**config.mk**
```make
export PLATFORM = asap7
export DESIGN_NAME = mem_arbiter
export DESIGN_NICKNAME = d
export VERILOG_FILES = /design/src/rtl/mem_arbiter.sv
export SDC_FILE = /design/constraint.sdc
export NUM_CORES = 1
export LEC_CHECK = 0
export BUFFER_PORTS_ARGS = -buffer_cell BUFx2_ASAP7_75t_R
export CAP_MARGIN = 25
export CORE_AREA = 0.5 0.5 8.7 8.9
export CORNER = WC
export CTS_CLUSTER_SIZE = 25
export DETAILED_ROUTE_END_ITERATION = 8
export DIE_AREA = 0 0 9.2 9.4
export GPL_ROUTABILITY_DRIVEN = 0
export PLACE_DENSITY = 0.91
export SKIP_LAST_GASP = 1
export SLEW_MARGIN = 10
export SYNTH_ARGS = -nofsm -noshare
export SYNTH_HDL_FRONTEND = slang
export SYNTH_SLANG_ARGS = --single-unit
```
**constraint.sdc**
```tcl
# times in ps, capacitances in fF
create_clock -name CLK -period 550 [get_ports CLK]
set_input_delay 27.5 -clock CLK [delete_from_list [all_inputs] [get_ports CLK]]
set_output_delay 27.5 -clock CLK [all_outputs]
set_load 3 [all_outputs]
```
**src/rtl/mem_arbiter.sv**
```systemverilog
// Arbitrates the single-ported RAM between the icache and dcache miss paths.
// Data-cache block pairs are kept together; icache starvation is bounded by a saturating counter.
module mem_arbiter #(
    parameter int STARVE_MAX = 8,
    parameter int CW         = 4
) (
    input  logic        CLK,
    input  logic        RST,
    input  logic        iREN,
    input  logic [31:0] iaddr,
    output logic        iwait,
    output logic [31:0] iload,
    input  logic        dREN,
    input  logic        dWEN,
    input  logic [31:0] daddr,
    input  logic [31:0] dstore,
    output logic        dwait,
    output logic [31:0] dload,
    output logic        ramREN,
    output logic        ramWEN,
    output logic [31:0] ramaddr,
    output logic [31:0] ramstore,
    input  logic [31:0] ramload,
    input  logic [1:0]  ramstate,
    output logic        mem_err
);

    typedef enum logic [1:0] {IDLE, IGNT, DGNT, DHOLD} state_t;

    localparam logic [1:0]    RAM_ACCESS = 2'd2;
    localparam logic [1:0]    RAM_ERROR  = 2'd3;
    localparam logic [CW-1:0] STARVE_LIM = CW'(STARVE_MAX);

    state_t        state;
    state_t        next_state;
    logic [CW-1:0] starve_cnt;
    logic          dreq;
    logic          starved;
    logic          access;

    assign dreq    = dREN || dWEN;
    assign starved = (starve_cnt == STARVE_LIM);
    assign access  = (ramstate == RAM_ACCESS);

    // Both caches see the RAM bus; each samples only on its own completion cycle.
    assign iload = ramload;
    assign dload = ramload;

    always_ff @(posedge CLK or posedge RST) begin
        if (RST) begin
            state <= IDLE;
        end else begin
            state <= next_state;
        end
    end

    // The counter only saturates; preemption is applied solely from IDLE.
    always_ff @(posedge CLK or posedge RST) begin
        if (RST) begin
            starve_cnt <= '0;
            mem_err    <= 1'b0;
        end else begin
            if (!iREN) begin
                starve_cnt <= '0;
            end else if (state == IGNT) begin
                if (access) begin
                    starve_cnt <= '0;
                end
            end else if (!starved) begin
                starve_cnt <= starve_cnt + 1'b1;
            end

            if ((state == IGNT || state == DGNT) && ramstate == RAM_ERROR) begin
                mem_err <= 1'b1;
            end
        end
    end

    always_comb begin
        next_state = state;
        ramREN     = 1'b0;
        ramWEN     = 1'b0;
        ramaddr    = '0;
        ramstore   = '0;
        iwait      = 1'b1;
        dwait      = 1'b1;

        case (state)
            IDLE: begin
                if (iREN && starved) begin
                    next_state = IGNT;
                end else if (dreq) begin
                    next_state = DGNT;
                end else if (iREN) begin
                    next_state = IGNT;
                end
            end

            IGNT: begin
                if (iREN) begin
                    ramREN  = 1'b1;
                    ramaddr = iaddr;
                end
                if (access) begin
                    iwait      = 1'b0;
                    next_state = IDLE;
                end else if (!iREN) begin
                    next_state = IDLE;
                end
            end

            DGNT: begin
                // A simultaneous read and write is treated as a write.
                if (dreq) begin
                    ramWEN   = dWEN;
                    ramREN   = dREN && !dWEN;
                    ramaddr  = daddr;
                    ramstore = dstore;
                end
                if (access) begin
                    dwait      = 1'b0;
                    next_state = daddr[2] ? IDLE : DHOLD;
                end else if (!dreq) begin
                    next_state = IDLE;
                end
            end

            DHOLD: begin
                next_state = (dreq && daddr[2]) ? DGNT : IDLE;
            end

            default: begin
                next_state = IDLE;
            end
        endcase
    end

endmodule

```
Word level (Yosys, flattened, before mapping)
Cells that the tools add are included.
{"block": "op_classes", "add_sub_neg": 1, "multipliers": 0, "n_div": 0, "order_cmp": 0, "eq_ne": 10, "shifts": 0, "muxes": 27, "bitwise_logic": 0, "n_reduce_logical": 10}
{"operator": "$mux W32", "count": 4}
{"operator": "$pmux W32 S2", "count": 1}
{"operator": "$mux W2", "count": 9}
{"operator": "$mux W4", "count": 4}
{"operator": "$eq A2 B2 Y1 const B", "count": 4}
{"operator": "$pmux W2 S4", "count": 1}
{"operator": "$mux W1", "count": 7}
{"operator": "$ne A3 B3 Y1 const B", "count": 2}
{"operator": "$add A4 B1 Y4 const B", "count": 1}
{"operator": "$eq A4 B4 Y1 const B", "count": 1}
{"operator": "$logic_and A1 B1 Y1", "count": 4}
{"operator": "$ne A4 B4 Y1 const B", "count": 1}
{"operator": "$ne A3 B2 Y1 const B", "count": 1}
{"operator": "$reduce_and A3 Y1", "count": 1}
{"operator": "$eq A2 B1 Y1 const B", "count": 1}
{"operator": "$logic_not A2 Y1", "count": 1}
{"operator": "$logic_or A1 B1 Y1", "count": 2}
{"operator": "$pmux W1 S2", "count": 1}
{"operator": "$reduce_and A2 Y1", "count": 1}
{"operator": "$logic_not A1 Y1", "count": 1}
{"block": "totals", "register_bits": 7, "latchBits": 0, "ram_bits": 0, "romBits": 0, "inputBits": 135, "out_inout_bits": 133, "mem_count": 0}

Logic depth before layout (Yosys ltp)
Gate-level depths: netlist (run 1).
{"block": "logic_depth", "ltp_word": 4, "mapped_depth": 6, "ltp_nobuf": 5}

Least setup slack after synthesis (run 1)
No wires, ideal clock.
{"block": "synth_path", "path_kind": "reg-to-output", "start": "reg state[1]", "end": "out ramaddr[13]", "arrival_time_ps": 350.9, "required_ps": 522.5, "slack_ps": 171.6, "path_stages_with_launch": 7, "n_path_buf": 3, "cell_sequence": "DFFASRHQNx1 > INVx4 > OA211x2 > BUFx6f > BUFx3 > AO32x1 > BUFx2"}
{"block": "synth_via", "elab_chain_len": 2, "elab_cells_between_ends": 3, "cone_classes": "2 x eq/ne; 1 x mux"}
{"item": "start, declared", "line_no": "34", "text": "state_t state;"}
{"item": "start signal, assigned", "line_no": "53", "text": "state <= next_state;"}
{"item": "$eq A2 B2 Y1 or $eq A2 B1 Y1 (tied branches)", "line_no": "88", "text": "case (state)"}
{"item": "$pmux W32 S2 (*)", "line_no": "88"}
{"item": "end, declared", "line_no": "21", "text": "output logic [31:0] ramaddr,"}
Every way passes the cells marked *; elsewhere a longest branch is shown, timed or not.

Worst setup path in the final report (run 1)
{"block": "layout_path", "start": "reg state[1]", "end": "out ramaddr[8]"}
The elaborated chain is that of the path after synthesis.

==> run metrics, run 1 <==
final hold viol count 0; CTS tree done; synthesized area 22.24 um2; Placed Instances 363; I/O pin cnt 268; clock slew at the register clock pins of the worst setup and hold paths ~25 ps; Final Setup Violations 0; largest net degree at the start of global routing 45; skew final between 3 and 4 ps; Worst path max stage delay between 100 and 150 ps; CTS root buf BUFx2; Skew-Pair Late Insertion Delay 55 ps; Fmax ~2000 MHz; Post-Route Setup TNS 0 ps; worst reg2reg setup slack 120 ps; Yosys top cell by area BUFx2; clk sink count 7; Via density 6.391; Max Buffers Root-to-Sink 2; Total GRT Usage ~8.3%; max-slew violation count 0; Crit path arrival time approximately 470 ps; Setup Crit Path Kind flop to output port; P_leak between 300 and 400 nW; Worst R2R End state[0]; Detailed Place HPWL between 500 and 600 um; worst-path cell chain INVx4 -> OA211x2 -> BUFx6f -> AO32x1 -> BUFx2; combinational fraction of design power 83.8%; #FFs+latches synth 7; Post-Synthesis Cells 238; Distinct cells, synth 23; Pwr Density 5992 nW/um2; worst path bufs/invs 3; Die Y 9.400 um; via count between 2000 and 2500; area share of the largest cell type after synthesis 36.07%; end of the critical path ramaddr[8]; crit path capture type output port; VDD IR max 0.9515 mV; unrepaired setup endpoints after global routing no; commonest non-fill, non-tap cell in the layout BUFx2; Worst-Margin Slew 202.8 ps; Overflow after GRT 0; dominant delay contributor by cell family on the critical path compound AO/OA/AOI/OAI gates; fin crit period 500.7 ps; status finished clean; # DRC 0; ranking of synthesized cells by area BUFx2, AO32x1, AND2x2, DFFASRHQNx1, OA211x2; area grow syn2layout 29.90%; post_cts resized 0; worst-path fanout max 44; RR Startpoint state[0]; Critical Path RT 523 ps; vias in the first global route 2305; commonest cells after routing, fill and taps aside BUFx2, AND2x2, AO32x1; Die Span X just over 9 um; Sw Pwr between 0.00008 and 0.00009 W; starting density of the core around a third; first-pass GRT wire length 952 um; Worst setup startpoint state[1]; Avg Cell Area, Syn 0.09342 um2; Setup Fix Bufs, Post-CTS 0; die area 86.48 um2; Hold Crit Class primary input to async pin; Core ar. 66.05 um2; CTS Hold Bufs 1; Clock power frac under 10%; final core occ a little over two fifths; number of detailed-route iterations in the first pass 4; post-synthesis sequential area ratio 11.93%; Ant. Diodes 0; Post-Route WL between 600 and 700 um; DR WL/cell 1.726 um; Nets 444; Final period util 91.04%; Seq pwr share 10.4%; htree depth 1; post-route ant nets 0; CTS Buf Count 3; critical path's slowest cell DFFASRHQNx1; Worst setup SP type flop; Cell Int Power 0.00008601 W; count of input and output buffers 171; max-cap violations 0; drt first-iter violations 40; Switching Share between 50% and 60%; share of layout cells above drive strength 1 74.35%; FP Rows 30; WP depth 5; Slew HR 36.64%; Final Non-Filler Cells 368; Ys Warns 1; worst-case reg-to-reg path depth 5
Yosys cell counts:
| library cell | instances |
|---|---|
| BUFx2 | 110 |
| AND2x2 | 35 |
| AO32x1 | 33 |
| INVx1 | 12 |
| DFFASRHQNx1 | 7 |
| OA211x2 | 5 |
| OA21x2 | 5 |
| OR4x1 | 4 |
| AND3x1 | 3 |
| NAND2x1 | 3 |
| NOR2x1 | 3 |
| OR2x2 | 3 |
| AO21x1 | 2 |
| AOI21x1 | 2 |
| BUFx3 | 2 |
| OAI21x1 | 2 |
| AO21x2 | 1 |
| AOI221x1 | 1 |
| BUFx6f | 1 |
| INVx2 | 1 |
| INVx4 | 1 |
| OR4x2 | 1 |
| TIEHIx1 | 1 |
worst min-delay path by stage:
stage / to / startpoint / slack, ps
3_3_place_gp: dload[11] / ramload[11] / 55
2_1_floorplan: mem_err / RST / 22
5_1_grt: mem_err / RST / 18
4_1_cts: mem_err / RST / 16
6_report: mem_err / RST / 17
3_5_place_dp: dload[11] / ramload[11] / 55
per-layer routing:
metal  vias to the layer above  routed length (um)  part of all wire, %  track usage, %
M1                         855                   -                    -               -
M2                        1065                 187                   29           15.34
M3                         267                 267                   42           15.92
M4                         138                 114                   18           4.762
M5                          27                  60                  9.4           4.570
M6                           0                   5                 0.79          0.6275
M7                           -                   0                    0               0
power groups by stage:
stage	sequential (W)	clock, W	combinational [W]
final	0.0000179	0.0000102	0.000145
after global routing	0.0000182	0.0000108	0.000151
after CTS	0.0000180	0.0000103	0.000145
after detailed placement	0.0000182	0	0.000145
after global placement	0.0000179	0	0.000143
after floorplan	0.0000177	0	0.000132
flip-flops by register name, indices dropped and copies added, names as in the netlist:
name and flops:
mem_err 1, starve_cnt 4, state 2
final cells by class:
class,count,area (um2)
multi-input cells,103,10.53
flip-flops and latches,7,2.654
well taps,60,1.750
repair buffers,173,12.68
clock buffers,4,0.2916
inverters,14,0.6707
fillers,322,37.16
tie cells,7,0.3062
stage by stage:
step	total power [W]	cell area, um2	hold slack [ps]	worst slack, ps
after floorplan	0.0001499	22.50	22.01	171.6
after global placement	0.0001609	28.52	55.09	120.2
after detailed placement	0.0001631	28.52	55.09	113.3
after CTS	0.0001737	28.88	15.69	48.83
after global routing	0.0001797	28.88	18.23	32.07
final	0.0001731	28.88	16.71	49.30
logic make-up (layout without fill, tap and decap cells):
logic type / after synthesis / count (layout) / share of synthesized area [%]
buf+inv: 127 / 191 / 40.52
other cells: 1 / 7 / 0.1967
compound gates: 51 / 51 / 26.49
simple gates: 52 / 52 / 20.85
flops: 7 / 7 / 11.93
worst min-delay path: cells and delay by family:
family	cells	cell delay [ps]
buffers and inverters	3	92
(Power assumes the default switching activity.)
==> run 2, diff against run 1 <==
Settings changed: ABC_AREA set to 1, CORE_AREA 0.5 0.5 8.7 8.9 to 0.5 0.5 8.9 9.1, DIE_AREA 0 0 9.2 9.4 to 0 0 9.4 9.6.
==> run metrics, run 2 <==
Post-Route WL 744 um; pre-CTS WS 135.8 ps; post-synthesis sequential area ratio 10.82%; count of input and output buffers 171; Largest regs starve_cnt x4, state x2, mem_err x1; Via density 6.457; worst reg2reg setup slack 138 ps; commonest cells after routing, fill and taps aside BUFx2, AND3x1, AO32x1; Crit path arrival time 433 ps; Die Span X between 9 and 10 um; Nets 459; Cell Int Power 0.00008761 W; Max Buffers Root-to-Sink 2; worst-path cell chain INVx4 -> NAND2x2 -> NOR2x2 -> AO32x1 -> BUFx2; combinational fraction of design power 83.1%; Setup Fix Bufs, Post-CTS 0; Ys Warns 1; Yosys top cell by area BUFx2; Setup Crit Path Kind flop to output port; Overflow after GRT 0; FP Rows 31; Top reg by flops starve_cnt; Worst Slack Setup Final 89.18 ps; max-cap violations 0; #FFs+latches synth 7; fin crit period 460.8 ps; Clock power frac 5.4%; Ant. Diodes 0; Worst setup SP type flop; die area 90.24 um2; starting density of the core 35.23%; Post-Synthesis Cells 252; RR Startpoint state[1]; Detailed Place HPWL 609.3 um; filler cell count 387; Seq pwr share 11.5%; unrepaired setup endpoints after global routing no; CTS Buf Count 3; status finished clean; dominant delay contributor by cell family on the critical path flip-flops; Pwr Density a little over 6000 nW/um2; Primary FF master, synth DFFASRHQNx1; skew final roughly 4.1 ps; worst path bufs/invs 2; Final period util around 84%; worst-path fanout max 32; # DRC 0; Distinct cells, synth 22; drt first-iter violations 48; max FFs per register 4; CTS root buf BUFx2; Worst path max stage delay 129 ps; VDD IR max approximately 1.3 mV; Switching Share between 50 and 60%; dominant cell by count in the synthesized netlist BUFx2; final hold viol count 0; Fmax 2170 MHz; Avg Cell Area, Syn roughly 0.1 um2; commonest non-fill, non-tap cell in the layout BUFx2; post_cts resized 0; CTS Hold Bufs 1; area grow syn2layout 24.85%; clock slew at the register clock pins of the worst setup and hold paths 25 ps; Worst R2R End starve_cnt[3]; clk sink count 7; Worst-Margin Slew slightly below 200 ps; first-pass GRT wire length ~1100 um; crit path capture type output port; post-route ant nets 0; Hold Crit Class primary input to async pin; Post-Route Setup TNS 0 ps; DR WL/cell 1.932 um; CTS tree done; I/O pin cnt 268; max-slew violation count 0; area share of the largest cell type after synthesis 23.48%; number of detailed-route iterations in the first pass 4; Async S/R FF share, synth 100.0%; Final Setup Violations 0; P_leak 360.3 nW; critical path's slowest cell DFFASRHQNx1; Die Y 9.600 um; vias in the first global route 2498; largest net degree at the start of global routing 37; Critical Path RT 523 ps; sequential standard cell area 2.654 um2; Total GRT Usage about a tenth; Slew HR 38.63%; Post-synth top cells BUFx2, AND3x1, AO32x1, BUFx3, NAND2x1; Core ar. 69.60 um2; via count about 2500; Sw Pwr 0.0001026 W; synthesized area 24.52 um2; htree depth 1; multi-input logic area approximately 12 um2; Skew-Pair Late Insertion Delay 56 ps; share of layout cells above drive strength 1 about three fifths; worst-case reg-to-reg path depth 6; ranking of synthesized cells by area BUFx2, AO32x1, AND3x1, DFFASRHQNx1, BUFx3
==> run 2: cell types whose count changed in the layout (fill, tap and decap cells not counted), sizes merged, moves of 3 or more <==
cell,previous run,this run
OR2,3,0
AND3,3,33
OA211,5,0
OAI21,2,8
NOR2,3,14
OR4,5,1
OA21,5,0
AND2,35,5
NAND2,3,18
==> run 2: per-layer routing <==
metal / GRT usage (%) / vias up / wire length (um)
M2: 17.19 / 1154 / 217
M4: 6.587 / 125 / 134
M6: 1.591 / 0 / 10
M3: 17.79 / 249 / 312
M7: 0 / - / 0
M5: 4.033 / 45 / 68
M1: - / 913 / -
==> run 2: cell families (layout without fill, tap and decap cells) <==
kind of cell           after synthesis  count (layout)  share of synthesized area (%)
AOI/OAI and AO/OA                   46              46                          21.64
buffers and inverters              125             190                          38.82
DFF                                  7               7                          10.82
other                                1               7                         0.1784
and+or+nand+nor                     73              73                          28.54
==> run 2: final cells by class <==
type	count	share of cell area [%]
Sequential cell	7	8.667
Multi-Input combinational cell	119	40.19
Tie cell	7	1.000
Inverter	13	2.095
Clock buffer	4	0.9524
Tap cell	62	5.905
Timing Repair Buffer	173	41.19
==> run 2: per-stage QoR <==
stage                     hold WS, ps  power [W]  util [%]  instance area, um2  std cells
after floorplan                 22.01  0.0001706         -               24.79        258
after global placement          55.09  0.0001793     43.46               30.25        380
after detailed placement        55.09  0.0001811     43.46               30.25        380
after CTS                       16.30  0.0001921     43.99               30.62        385
after global routing            18.46  0.0001983     43.99               30.62        385
final                           16.24  0.0001906     43.99               30.62        385
==> run 2: worst max-delay path by stage <==
stage	start	end	slack, ps	cells after the start
after detailed placement	state[1]	starve_cnt[3]	136	6
after CTS	state[1]	ramaddr[29]	91	5
after global placement	state[1]	starve_cnt[3]	147	6
after global routing	state[1]	ramaddr[29]	74	5
after floorplan	state[1]	ramaddr[22]	193	5
final	state[1]	ramaddr[29]	89	5
==> run 2: power groups by stage <==
stage | Combinational [W] | Sequential [W] | Clock (W)
6_report | 0.000158 | 0.0000220 | 0.0000102
5_1_grt | 0.000165 | 0.0000223 | 0.0000110
4_1_cts | 0.000160 | 0.0000219 | 0.0000104
3_5_place_dp | 0.000159 | 0.0000222 | 0
3_3_place_gp | 0.000157 | 0.0000219 | 0
2_1_floorplan | 0.000149 | 0.0000216 | 0
==> run 2: tightest hold or removal path, stage by stage <==
cell and delay [ps]:
BUFx2 23, BUFx2 26, INVx1 43
==> run 3, diff against run 2 <==
Settings changed: CORE_AREA 0.5 0.5 8.9 9.1 to 0.5 0.5 9.7 9.9, DIE_AREA 0 0 9.4 9.6 to 0 0 10.2 10.4, PLACE_DENSITY 0.91 to 0.81.
Clock period 550 ps to 390 ps, I/O delays scaled along.
==> run metrics, run 3 (synthesis results as in run 2) <==
status finished with violations; violated checks setup timing; Critical Path RT 371 ps; Worst Slack Setup Final -4.179 ps; Worst path max stage delay approximately 110 ps; critical path's slowest cell DFFASRHQNx1; Skew-Pair Late Insertion Delay approximately 56 ps; Final Setup Violations 16; commonest non-fill, non-tap cell in the layout BUFx2; Die Span X 10.20 um; clock slew at the register clock pins of the worst setup and hold paths 24 ps; worst path bufs/invs 3; WP depth 5; Nets about 480; CTS Buf Count 3; first-pass GRT wire length 1079 um; Ant. Diodes 0; Worst setup startpoint state[1]; worst-case reg-to-reg path depth 9; share of layout cells above drive strength 1 between 60% and 70%; Hold Crit Class primary input to async pin; FP Rows 34; skew final 3.168 ps; Slew HR 38.58%; dominant delay contributor by cell family on the critical path buffers and inverters; crit path capture type output port; # DRC 0; fin crit period 394.2 ps; DR WL/cell 1.829 um; RR Startpoint state[0]; max-slew violation count 0; Crit path top cell by count BUFx3; via count approximately 2700; area grow syn2layout 34.84%; Setup Crit Path Kind flop to output port; post-route ant nets 0; max FFs per register 4; pre-CTS WS just under 20 ps; Core ar. 83.78 um2; Max Buffers Root-to-Sink 2; Largest regs starve_cnt x4, state x2, mem_err x1; Detailed Place HPWL ~570 um; Worst setup SP type flop; largest net degree at the start of global routing 37; Hold WS approximately 7.5 ps; worst-path cell chain BUFx3 -> NOR2x2 -> BUFx3 -> AND3x1 -> BUFx2; P_leak 411.1 nW; Pwr Density around 9400 nW/um2; htree depth 1; I/O pin cnt 268; Final period util 101.1%; CTS tree done; count of input and output buffers 171; vias in the first global route about 2500; fin area between 30 and 40 um2; final hold viol count 0; Crit path arrival time 375 ps; Fmax 2537 MHz; die area 106.1 um2; commonest cells after routing, fill and taps aside BUFx2, AND3x1, AO32x1; VDD IR max roughly 2.0 mV; Die Y 10.40 um; Top reg by flops starve_cnt; unrepaired setup endpoints after global routing yes; total power draw slightly above 0.0003 W; CTS root buf BUFx2; max-cap violations 0; Overflow after GRT 0; starting density of the core between 20 and 30%; drt first-iter violations 73; worst-path fanout max 7; number of detailed-route iterations in the first pass 4; Post-Place Cell Area 30.94 um2; Post-Route WL 748 um; clk sink count 7; Worst-Margin Slew 196.5 ps; Total GRT Usage 7.897%; Via density 6.479
## run 3: area by class of cell
cell class                      instances  area, um2
Tie cell                                7     0.3062
Sequential cell                         7      2.654
Fill cell                             455      50.71
Clock buffer                            4     0.2916
Inverter                               13     0.6415
Timing Repair Buffer                  189      14.54
Multi-Input combinational cell        121      12.66
Tap cell                               68      1.983
## run 3: worst paths after layout
kind	slack, ps	endpoint
min in group CLK	18	state[0]
max in group asynchronous	355	starve_cnt[2]
worst max-delay path	-4	ramstore[9]
worst min register to register	94	starve_cnt[3]
worst min-delay path	7	mem_err
worst max register to register	5	state[0]
## run 3: timing repair
action / CTS / global route
endpoints found under the hold margin: 7 / 0
gates resized for setup: 2 / 24
setup buffers: 6 / 4
endpoints found under the setup margin: 58 / 61
pin swaps: 3 / 9
gates cloned: 1 / 2
hold buffers: 1 / 0
## run 3: per-stage QoR
step | setup TNS, ps | utilization [%] | instances
after floorplan | 0 | - | 258
after global placement | 0 | 36.93 | 391
after detailed placement | 0 | 36.93 | 391
after CTS | -30.52 | 38.20 | 403
after global routing | -827.2 | 39.47 | 409
final | -21.07 | 39.47 | 409
## run 3: worst reg2reg max path, stage by stage (launching register included)
cell and delay (ps):
DFFASRHQNx1 93, BUFx6f 39, NAND2x2 28, BUFx6f 34, NOR2x2 26, BUFx2 43, BUFx2 36, NAND2x2 22
NAND2x1 20, OAI21x1 19
## run 3: power breakdown
part	switching [W]	internal (W)	leakage (nW)
Combinational	0.000143	0.000125	391
Clock	0.00000648	0.00000803	3.77
Sequential	0.00000525	0.0000216	15.9
## run 3: per-layer routing
| layer | global-route usage [%] | part of all wire (%) | vias up | wire (um) |
|---|---|---|---|---|
| M3 | 13.53 | 42 | 258 | 317 |
| M1 | - | - | 951 | - |
| M5 | 6.306 | 14 | 33 | 101 |
| M4 | 3.270 | 13 | 197 | 100 |
| M2 | 15.38 | 29 | 1211 | 216 |
| M7 | 0 | 0 | - | 0 |
| M6 | 1.563 | 1.6 | 0 | 12 |
